`config.mk`:
```
export PLATFORM = asap7
export DESIGN_NAME = turn_signal_seq
export DESIGN_NICKNAME = d
export VERILOG_FILES = /design/src/rtl/turn_signal_seq.sv
export SDC_FILE = /design/constraint.sdc
export NUM_CORES = 1
export LEC_CHECK = 0
export ABC_AREA = 1
export BUFFER_PORTS_ARGS = -buffer_cell BUFx4_ASAP7_75t_R
export CAP_MARGIN = 30
export CORE_MARGIN = 0.5
export CORE_UTILIZATION = 55
export CORNER = TC
export DETAILED_ROUTE_END_ITERATION = 7
export PLACE_DENSITY = 0.86
export SLEW_MARGIN = 15
export SYNTH_ARGS = -nofsm -noshare
export SYNTH_HDL_FRONTEND = slang
export SYNTH_SLANG_ARGS = --single-unit
```
`constraint.sdc`:
```
# times in ps, capacitances in fF
create_clock -name clk -period 350 [get_ports clk]
set_input_delay 17.5 -clock clk [delete_from_list [all_inputs] [get_ports clk]]
set_output_delay 17.5 -clock clk [all_outputs]
set_load 1 [all_outputs]
```
`src/rtl/turn_signal_seq.sv`:
```
// -----------------------------------------------------------------------------
// turn_signal_seq
//
// Sequential turn-signal lamp driver. A request picks one of three patterns:
//   LEFT/RIGHT : the lamps on the chosen side fill outward one lamp per step,
//                then go dark for one step ("all-off"), then repeat while the
//                request is still held.
//   HAZ        : all lamps on both sides blink together, with one step on and
//                one step off.
// A prescaler divides clk so that one sequence step lasts DIV cycles.
//
// Parameters
//   NLAMPS : lamps per side (1..8)
//   DIV    : clock cycles per sequence step (1..65535)
//
// Ports
//   clk    : single clock; all state changes happen on its rising edge
//   reset  : asynchronous, active-high reset
//   left   : left-turn request (level)
//   right  : right-turn request (level)
//   hazard : hazard request (level)
//   la     : left lamps, bit 0 innermost (registered)
//   ra     : right lamps, bit 0 innermost (registered)
//   busy   : high whenever the sequencer is not idle (registered)
// -----------------------------------------------------------------------------
module turn_signal_seq #(
    parameter int NLAMPS = 3,
    parameter int DIV    = 1
) (
    input  logic              clk,
    input  logic              reset,
    input  logic              left,
    input  logic              right,
    input  logic              hazard,
    output logic [NLAMPS-1:0] la,
    output logic [NLAMPS-1:0] ra,
    output logic              busy
);

    localparam int PW = $clog2(NLAMPS + 1);
    localparam int CW = (DIV > 1) ? $clog2(DIV) : 1;

    localparam logic [CW-1:0] CNT_LAST = CW'(DIV - 1);
    localparam logic [PW-1:0] POS_LAST = PW'(NLAMPS);
    localparam logic [PW-1:0] POS_ONE  = PW'(1);

    typedef enum logic [1:0] {
        IDLE  = 2'd0,
        LEFT  = 2'd1,
        RIGHT = 2'd2,
        HAZ   = 2'd3
    } state_t;

    state_t            state_q, state_d;
    // Request latched in IDLE; the sequencer enters it on the following edge.
    // IDLE in this register means "nothing pending".
    state_t            pend_q, pend_d;
    logic [PW-1:0]     pos_q, pos_d;
    logic [CW-1:0]     cnt_q, cnt_d;
    logic [NLAMPS-1:0] la_q, la_d;
    logic [NLAMPS-1:0] ra_q, ra_d;
    logic              busy_q, busy_d;

    logic              step;
    logic              haz_req;
    logic              same_req;
    state_t            req_sel;
    logic [NLAMPS-1:0] fill;

    assign step     = (cnt_q == CNT_LAST);
    // Both turn requests at once is treated as a hazard request.
    assign haz_req  = hazard | (left & right);
    assign same_req = (state_q == LEFT) ? left : right;

    // Thermometer pattern for the next position: lamp k lit when k < pos.
    for (genvar gi = 0; gi < NLAMPS; gi++) begin : g_fill
        assign fill[gi] = (PW'(gi) < pos_d);
    end

    always_comb begin
        req_sel = IDLE;
        if (haz_req) begin
            req_sel = HAZ;
        end else if (left) begin
            req_sel = LEFT;
        end else if (right) begin
            req_sel = RIGHT;
        end
    end

    always_comb begin
        state_d = state_q;
        pos_d   = pos_q;
        cnt_d   = cnt_q;
        pend_d  = IDLE;

        case (state_q)
            IDLE: begin
                cnt_d = '0;
                pos_d = '0;
                if (pend_q != IDLE) begin
                    state_d = pend_q;
                    pos_d   = POS_ONE;
                end else begin
                    pend_d = req_sel;
                end
            end

            LEFT, RIGHT: begin
                if (step) begin
                    cnt_d = '0;
                    if (hazard) begin
                        state_d = HAZ;
                        pos_d   = POS_ONE;
                    end else if (pos_q == '0) begin
                        // End of the all-off step: repeat only if still requested.
                        if (same_req) begin
                            pos_d = POS_ONE;
                        end else begin
                            state_d = IDLE;
                        end
                    end else if (pos_q == POS_LAST) begin
                        pos_d = '0;
                    end else begin
                        pos_d = pos_q + POS_ONE;
                    end
                end else begin
                    cnt_d = cnt_q + CW'(1);
                end
            end

            HAZ: begin
                if (step) begin
                    cnt_d = '0;
                    if (pos_q != '0) begin
                        pos_d = '0;
                    end else if (haz_req) begin
                        pos_d = POS_ONE;
                    end else begin
                        state_d = IDLE;
                    end
                end else begin
                    cnt_d = cnt_q + CW'(1);
                end
            end

            default: begin
                state_d = IDLE;
                pos_d   = '0;
                cnt_d   = '0;
            end
        endcase
    end

    // Outputs are decoded from the next state so the lamp registers change on
    // the same edge as the state, keeping every output a plain flop.
    always_comb begin
        la_d   = '0;
        ra_d   = '0;
        busy_d = (state_d != IDLE);
        case (state_d)
            LEFT:    la_d = fill;
            RIGHT:   ra_d = fill;
            HAZ: begin
                la_d = {NLAMPS{pos_d != '0}};
                ra_d = {NLAMPS{pos_d != '0}};
            end
            default: ;
        endcase
    end

    always_ff @(posedge clk or posedge reset) begin
        if (reset) begin
            state_q <= IDLE;
            pend_q  <= IDLE;
            pos_q   <= '0;
            cnt_q   <= '0;
            la_q    <= '0;
            ra_q    <= '0;
            busy_q  <= 1'b0;
        end else begin
            state_q <= state_d;
            pend_q  <= pend_d;
            pos_q   <= pos_d;
            cnt_q   <= cnt_d;
            la_q    <= la_d;
            ra_q    <= ra_d;
            busy_q  <= busy_d;
        end
    end

    assign la   = la_q;
    assign ra   = ra_q;
    assign busy = busy_q;

endmodule

```
==> run summary, run 1 <==
Layout cell share with drive strength beyond 1 -> 0.3193
CTS Buffer Depth -> 2
Cell accounting for the most synthesized area -> DFFASRHQNx1
Most frequent cells in the layout -> INVx1 (16), DFFASRHQNx1 (13), TIEHIx1 (13), NAND2x1 (12), BUFx4 (11)
Routed wl M4 -> 16 um
Synth top area cells -> DFFASRHQNx1 (38%), AOI21x1 (8.1%), NAND2x1 (8.1%)
I/O Buffers -> 11
RSZ-0062 raised after global routing -> false
Clock latency on the worst-skew pair -> 41 ps
Nets -> 125
Critical path capture point type -> flop
Final setup margin -> 47.77 ps
Tot GR Track Use -> 0.07460
Cell at the slowest stage of the critical path -> DFFASRHQNx1
Fill cells -> 119
Highest clock rate -> 3309 MHz
Final GP Congestion -> 0.5098
CTS tree -> done
Post-synthesis cell count -> 95
Starting Density -> 0.5895
Post-synthesis sequential area ratio -> 0.3789
Wirelength, routed -> 175 um
Post-synth top area share -> 0.3789
Vias in the first global route -> 797
Number of buffers created by CTS -> 3
DR iter-0 viols -> 0
Final Max Slew Viols -> 0
Die Ht -> 5.862 um
Critical path cell sequence -> INVx5 -> NAND2x2 -> NAND2x2 -> INVx3 -> OR3x2 -> NAND2x2 -> NAND2x2 -> NAND2x2
Antenna Cells -> 0
H-tree level count -> 1
Residual DRC -> 0
Max rail drop VDD -> 7.270 mV
First-pass GRT wire length -> 320 um
GR Overflow Total -> 0
Setup Buffers After CTS -> 0
Slowest stage delay, CP -> 104 ps
CP Max Fanout -> 7
Hold Crit Class -> in -> async
Footprint of the multi-input gates -> 6.153 um2
I/O pin count -> 12
Cell Pwr Density -> 20,120 mW/mm2
Status -> finished clean
Max-slew headroom -> 0.6588
Leak -> 9.912 nW
Chip width -> 5.862 um
Main synth FF type -> DFFASRHQNx1
Clk root buf -> BUFx2
CP arrival -> 327 ps
Post-route ant nets -> 0
Hold-fix buffer count after cts -> 0
Setup Crit Path Kind -> reg -> reg
Sequential Area -> 4.928 um2
Vias per std cell -> 5.431
Largest net degree at the start of global routing -> 14
Cell mode on critical path -> NAND2x2
Share of flip-flops with an asynchronous set or reset -> 1.000
Synth unique cells -> 26
Yosys warning count -> 1
Tightest Pin Transition -> 109.2 ps
Cell Rows -> 17
DR WL/cell -> 1.144 um
Final setup vio count -> 0
Max_cap viols -> 0
Via count -> 831
Crit path launch type -> flop
Post-DP HPWL -> 149.6 um
Number of hold violations in the final report -> 0
Clock skew -> 2.912 ps
Core region area -> 22.06 um2
Cell Area, Synth -> 13.01 um2
Seq cells post-synth -> 13
Die ar. -> 34.36 um2
Clk sink count -> 13
Setup total negative slack -> 0 ps
Period utilization -> 0.8635
Resized cells post-CTS -> 0
M2 Routed Length -> 62 um
Most common cell after layout, fill and taps aside -> INVx1
Detailed Routing Iterations Pass 1 -> 1
Syn Area/Cell -> 0.1369 um2
Worst EP required -> 375 ps
Area Growth Syn to Fin -> 17.38%
Final min period -> 302.2 ps
Clock transition at the registers of the reported paths -> 23 ps
M3 WL post-DR -> 87 um
DP Worst Slack -> 50.06 ps
-- cells by family (layout without fill, tap and decap cells) --
group / after synthesis / in the layout / synth area share
buffers and inverters: 26 / 38 / 0.1446
AO/OA/AOI/OAI: 24 / 24 / 0.2108
other: 1 / 13 / 0.003363
AND/OR/NAND/NOR: 30 / 30 / 0.2500
flip-flops: 13 / 13 / 0.3789
XOR/XNOR: 1 / 1 / 0.01233
-- flip-flops by register name, summed over array words and instances (netlist names) --
register	cells
la	3
ra	3
pend_q	2
pos_q	2
state_q	2
busy	1
-- Yosys cell counts, types with 2 or more instances --
| cell | number |
|---|---|
| NOR2x1 | 4 |
| INVx2 | 3 |
| NAND2x2 | 6 |
| NAND2x1 | 12 |
| OAI21x1 | 9 |
| OA21x2 | 3 |
| AOI21x1 | 9 |
| INVx3 | 2 |
| DFFASRHQNx1 | 13 |
| INVx1 | 16 |
| BUFx12f | 2 |
| AND2x2 | 2 |
-- worst max-delay path: cells and delay by family, from the launching register on --
kind,cells,cell delay [ps]
buffers and inverters,2,38
and+or+nand+nor,6,140
DFF,1,104
-- final timing paths --
kind	from	endpoint	slack (ps)	cells after the start
worst max-delay path	state_q[0]$_DFF_PP0_	la[2]$_DFF_PP0_	48	8
worst min-delay path	reset	busy$_DFF_PP0_	4	2
worst max register to register	state_q[0]$_DFF_PP0_	la[2]$_DFF_PP0_	48	8
worst min register to register	pend_q[1]$_DFF_PP0_	pend_q[0]$_DFF_PP0_	87	2
max in group asynchronous	reset	pend_q[0]$_DFF_PP0_	321	2
min in group clk	right	pend_q[1]$_DFF_PP0_	10	2
-- layout make-up --
class | instances | share of cell area
tie cells | 13 | 0.03725
clock buffers | 4 | 0.01910
inverters | 23 | 0.07927
well taps | 34 | 0.06495
repair buffers | 11 | 0.07354
flip-flops and latches | 13 | 0.3228
multi-input cells | 55 | 0.4031
-- report_power, final --
| part | switching, W | total (W) | internal, W |
|---|---|---|---|
| logic | 0.000120 | 0.000197 | 0.0000773 |
| clock network | 0.0000135 | 0.0000251 | 0.0000116 |
| registers | 0.0000212 | 0.0000849 | 0.0000637 |
-- per-layer routing --
| metal | vias up | track usage | share of wire |
|---|---|---|---|
| M4 | 15 | 0.02723 | 0.091 |
| M6 | 0 | 0 | 0 |
| M1 | 322 | - | - |
| M3 | 52 | 0.1439 | 0.50 |
| M5 | 0 | 0.03699 | 0.051 |
| M7 | - | 0 | 0 |
| M2 | 442 | 0.1621 | 0.35 |
-- per-stage QoR --
| stage | std cells | cell area, um2 | total power [W] | utilization | hold slack (ps) |
|---|---|---|---|---|---|
| after detailed placement | 149 | 14.97 | 0.0002832 | 0.6788 | 53.46 |
| after global placement | 149 | 14.97 | 0.0002806 | 0.6788 | 52.58 |
| after floorplan | 107 | 13.53 | 0.0002747 | - | 23.11 |
| after global routing | 153 | 15.27 | 0.0003194 | 0.6920 | 4.501 |
| after CTS | 153 | 15.27 | 0.0003079 | 0.6920 | 4.951 |
| final | 153 | 15.27 | 0.0003071 | 0.6920 | 3.934 |
Note: power is estimated with default switching activity, not from simulation.
==> inputs of run 2 (changes only) <==
--- a/config.mk
+++ b/config.mk
@@ -8,11 +8,14 @@
 export ABC_AREA = 1
 export BUFFER_PORTS_ARGS = -buffer_cell BUFx4_ASAP7_75t_R
 export CAP_MARGIN = 30
+export CELL_PAD_IN_SITES_DETAIL_PLACEMENT = 0
+export CELL_PAD_IN_SITES_GLOBAL_PLACEMENT = 1
 export CORE_MARGIN = 0.5
-export CORE_UTILIZATION = 55
+export CORE_UTILIZATION = 45
 export CORNER = TC
 export DETAILED_ROUTE_END_ITERATION = 7
-export PLACE_DENSITY = 0.86
+export PLACE_DENSITY = 0.88
+export SETUP_SLACK_MARGIN = 30.0
 export SLEW_MARGIN = 15
 export SYNTH_ARGS = -nofsm -noshare
 export SYNTH_HDL_FRONTEND = slang
==> run summary, run 2 (synthesis results as in run 1) <==
Layout cell share with drive strength beyond 1 -> 0.3193
CTS Buffer Depth -> 2
Final GP Congestion -> 0.4757
Die Ht -> 6.375 um
GR Overflow Total -> 0
Clock power frac -> 0.111
Critical Path Source -> state_q[0]$_DFF_PP0_
CTS tree -> done
Final Instance Area -> 15.51 um2
P_int -> 0.0001617 W
Chip width -> 6.375 um
I/O Buffers -> 11
Hold Crit Class -> in -> async
Residual DRC -> 0
Hold-fix buffer count after cts -> 0
Setup Buffers After CTS -> 0
Tot GR Track Use -> 0.05798
Comb pwr share -> 0.620
Area Growth Syn to Fin -> 19.29%
Most frequent cells in the layout -> INVx1 (16), DFFASRHQNx1 (13), TIEHIx1 (13), NAND2x1 (12), BUFx4 (11)
Clock transition at the registers of the reported paths -> 25 ps
First-pass GRT wire length -> 305 um
Crit path to -> la[2]$_DFF_PP0_
R2R cell count -> 8
Leak -> 10.15 nW
Largest net degree at the start of global routing -> 14
R2R Path End -> la[2]$_DFF_PP0_
Clock skew -> 3.674 ps
Placed cell area -> 15.09 um2
Final min period -> 300.9 ps
Fill cells -> 166
Clock latency on the worst-skew pair -> 42 ps
CP arrival -> 326 ps
Number of hold violations in the final report -> 0
Post-route ant nets -> 0
Sw frac -> 0.4878
Setup Crit Path Kind -> reg -> reg
Worst EP required -> 376 ps
R2R Setup Slk -> 49 ps
Resized cells post-CTS -> 0
Detailed Routing Iterations Pass 1 -> 2
Wirelength, routed -> 167 um
Status -> finished clean
Clk root buf -> BUFx2
Crit path launch type -> flop
Max rail drop VDD -> 7.831 mV
RR Startpoint -> state_q[0]$_DFF_PP0_
Seq pwr share -> 0.269
Max_cap viols -> 0
Setup total negative slack -> 0 ps
DR WL/cell -> 1.064 um
DR iter-0 viols -> 14
Period utilization -> 0.8596
Via count -> 775
Die ar. -> 40.64 um2
Highest clock rate -> 3324 MHz
Tightest Pin Transition -> 109.4 ps
Vias in the first global route -> 786
Number of buffers created by CTS -> 3
Vias per std cell -> 4.936
Core region area -> 27.15 um2
CP Max Fanout -> 7
Clk sink count -> 13
Cell Rows -> 19
Final setup vio count -> 0
Antenna Cells -> 0
Post-DP HPWL -> 147.6 um
Sequential Area -> 4.928 um2
Footprint of the multi-input gates -> 6.153 um2
Final Max Slew Viols -> 0
Critical path capture point type -> flop
I/O pin count -> 12
NetSw -> 0.0001540 W
Cell Pwr Density -> 20,350 mW/mm2
Max-slew headroom -> 0.6580
Most common cell after layout, fill and taps aside -> INVx1
H-tree level count -> 1
Nets -> 125
Starting Density -> 0.4790
RSZ-0062 raised after global routing -> false
Final Util -> 0.5714
==> run 2: power by group through the flow <==
stage	sequential, W	combinational [W]	clock, W
floorplan	0.0000751	0.000200	0
global placement	0.0000861	0.000195	0
detailed placement	0.0000866	0.000197	0
CTS	0.0000852	0.000197	0.0000355
global route	0.0000865	0.000206	0.0000372
finish	0.0000851	0.000196	0.0000350
==> run 2: layout make-up <==
| class | instances | area share |
|---|---|---|
| Multi-Input combinational cell | 55 | 0.3966 |
| Inverter | 23 | 0.07801 |
| Clock buffer | 4 | 0.02726 |
| Sequential cell | 13 | 0.3177 |
| Timing Repair Buffer | 11 | 0.07237 |
| Tap cell | 38 | 0.07143 |
| Tie cell | 13 | 0.03665 |
==> run 2: metal layers <==
layer	GRT usage	part of all wire	wire length (um)
M2	0.1264	0.38	63
M6	0	0	0
M4	0.01943	0.066	11
M5	0.01893	0.030	5
M3	0.1194	0.52	87
M7	0	0	0
==> run 2: stage by stage <==
stage,hold WS [ps],setup WS [ps],power (W),instances
after floorplan,23.11,90.88,0.0002747,107
after detailed placement,53.79,48.73,0.0002835,153
after CTS,4.231,47.91,0.0003181,157
final,2.281,49.14,0.0003157,157
after global routing,3.430,41.07,0.0003295,157
after global placement,52.86,55.53,0.0002816,153
==> run 2: worst min path at each step <==
stage / start / to / cells after the start
2_1_floorplan: reset / busy$_DFF_PP0_ / 1
3_3_place_gp: reset / busy$_DFF_PP0_ / 2
3_5_place_dp: reset / ra[2]$_DFF_PP0_ / 2
4_1_cts: reset / ra[2]$_DFF_PP0_ / 2
5_1_grt: reset / busy$_DFF_PP0_ / 2
6_report: reset / ra[2]$_DFF_PP0_ / 2
==> run 2: critical path, stage by stage, from the launching register on <==
cell,delay [ps]
DFFASRHQNx1,104
INVx5,26
NAND2x2,16
NAND2x2,27
INVx3,12
OR3x2,42
NAND2x2,22
NAND2x2,18
NAND2x2,15
==> inputs of run 3 (changes only) <==
--- a/config.mk
+++ b/config.mk
@@ -10,6 +10,7 @@
 export CAP_MARGIN = 30
 export CELL_PAD_IN_SITES_DETAIL_PLACEMENT = 0
 export CELL_PAD_IN_SITES_GLOBAL_PLACEMENT = 1
+export CORE_ASPECT_RATIO = 1.5
 export CORE_MARGIN = 0.5
 export CORE_UTILIZATION = 45
 export CORNER = TC
==> run summary, run 3 (synthesis results as in run 1) <==
R2R cell count -> 8
Resized cells post-CTS -> 0
Detailed Routing Iterations Pass 1 -> 2
CP arrival -> 329 ps
Period utilization -> 0.8695
Antenna Cells -> 0
Layout cell share with drive strength beyond 1 -> 0.3193
Critical path capture point type -> flop
Setup total negative slack -> 0 ps
Core region area -> 27.99 um2
Final Max Slew Viols -> 0
Die Ht -> 7.584 um
CTS tree -> done
Status -> finished clean
Max rail drop VDD -> 4.627 mV
GR Overflow Total -> 0
I/O Buffers -> 11
Clk sink count -> 13
P_int -> 0.0001617 W
Die ar. -> 40.87 um2
RSZ-0062 raised after global routing -> false
Post-route ant nets -> 0
Clock power frac -> 0.110
Max-slew headroom -> 0.6590
Clock latency on the worst-skew pair -> 41 ps
First-pass GRT wire length -> 357 um
CP Max Fanout -> 7
Clock transition at the registers of the reported paths -> 25 ps
Setup Buffers After CTS -> 0
H-tree level count -> 1
Residual DRC -> 0
Leak -> 10.15 nW
Clk root buf -> BUFx2
R2R Setup Slk -> 46 ps
Final Util -> 0.5646
DR WL/cell -> 1.180 um
Highest clock rate -> 3286 MHz
Starting Density -> 0.4646
Via count -> 798
Final setup vio count -> 0
Final GP Congestion -> 0.4988
Chip width -> 5.389 um
R2R Path End -> la[2]$_DFF_PP0_
Final min period -> 304.3 ps
Setup Crit Path Kind -> reg -> reg
Sw frac -> 0.4937
Footprint of the multi-input gates -> 6.153 um2
Number of buffers created by CTS -> 3
Vias in the first global route -> 845
DR iter-0 viols -> 3
Fill cells -> 169
Hold_ws -> 3.790 ps
Hold Crit Class -> in -> async
Worst EP required -> 375 ps
Vias per std cell -> 4.778
Final setup margin -> 45.67 ps
Sequential Area -> 4.928 um2
NetSw -> 0.0001577 W
DP Worst Slack -> 46.73 ps
Cell Rows -> 24
Tot GR Track Use -> 0.06972
Hold-fix buffer count after cts -> 0
Post-DP HPWL -> 175.1 um
Crit path launch type -> flop
Seq pwr share -> 0.267
I/O pin count -> 12
Tightest Pin Transition -> 109.1 ps
RR Startpoint -> state_q[0]$_DFF_PP0_
Clock skew -> 2.729 ps
Max_cap viols -> 0
Number of hold violations in the final report -> 0
CTS Buffer Depth -> 2
Cell Pwr Density -> 20,210 mW/mm2
Most common cell after layout, fill and taps aside -> INVx1
Most frequent cells in the layout -> INVx1 (16), DFFASRHQNx1 (13), TIEHIx1 (13), NAND2x1 (12), BUFx4 (11)
Wirelength, routed -> 197 um
Area Growth Syn to Fin -> 21.53%
Largest net degree at the start of global routing -> 14
Nets -> 125
Comb pwr share -> 0.623
[run 3: area by class of cell]
| type | instances | area share |
|---|---|---|
| inverter | 23 | 0.07657 |
| clock buffer | 4 | 0.02675 |
| sequential | 13 | 0.3118 |
| tap | 48 | 0.08856 |
| timing repair buffer | 11 | 0.07103 |
| tie | 13 | 0.03598 |
| multi-input combinational | 55 | 0.3893 |
[run 3: power by group through the flow]
stage          sequential [W]  clock [W]  combinational (W)
2_1_floorplan       0.0000751          0           0.000200
3_5_place_dp        0.0000869          0           0.000199
5_1_grt             0.0000868  0.0000369           0.000209
6_report            0.0000852  0.0000352           0.000199
4_1_cts             0.0000856  0.0000357           0.000200
3_3_place_gp        0.0000862          0           0.000197
[run 3: how the worst max path moves through the flow]
stage | from | to | slack, ps | depth (start not counted)
6_report | state_q[0]$_DFF_PP0_ | la[2]$_DFF_PP0_ | 46 | 8
5_1_grt | state_q[0]$_DFF_PP0_ | la[2]$_DFF_PP0_ | 34 | 8
4_1_cts | state_q[0]$_DFF_PP0_ | la[2]$_DFF_PP0_ | 46 | 8
3_5_place_dp | state_q[0]$_DFF_PP0_ | ra[2]$_DFF_PP0_ | 47 | 8
3_3_place_gp | state_q[0]$_DFF_PP0_ | la[2]$_DFF_PP0_ | 55 | 8
2_1_floorplan | state_q[1]$_DFF_PP0_ | la[2]$_DFF_PP0_ | 91 | 9
[run 3: through the flow]
step                cell area, um2  std cells  power (W)
floorplan                    13.53        107  0.0002747
global placement             15.38        163  0.0002830
detailed placement           15.38        163  0.0002861
CTS                          15.80        167  0.0003212
global route                 15.80        167  0.0003330
finish                       15.80        167  0.0003194
[run 3: worst max-delay path, cell delays in order (launching register included)]
cell	delay [ps]
DFFASRHQNx1	105
INVx5	26
NAND2x2	16
NAND2x2	26
INVx3	12
OR3x2	43
NAND2x2	22
NAND2x2	18
NAND2x2	16
[run 3: routing by layer]
layer	vias to the layer above	wire, um	GRT usage
M1	321	-	-
M2	440	60	0.1290
M3	26	127	0.1704
M4	11	5	0.009688
M5	0	4	0.01897
M6	0	0	0
M7	-	0	0
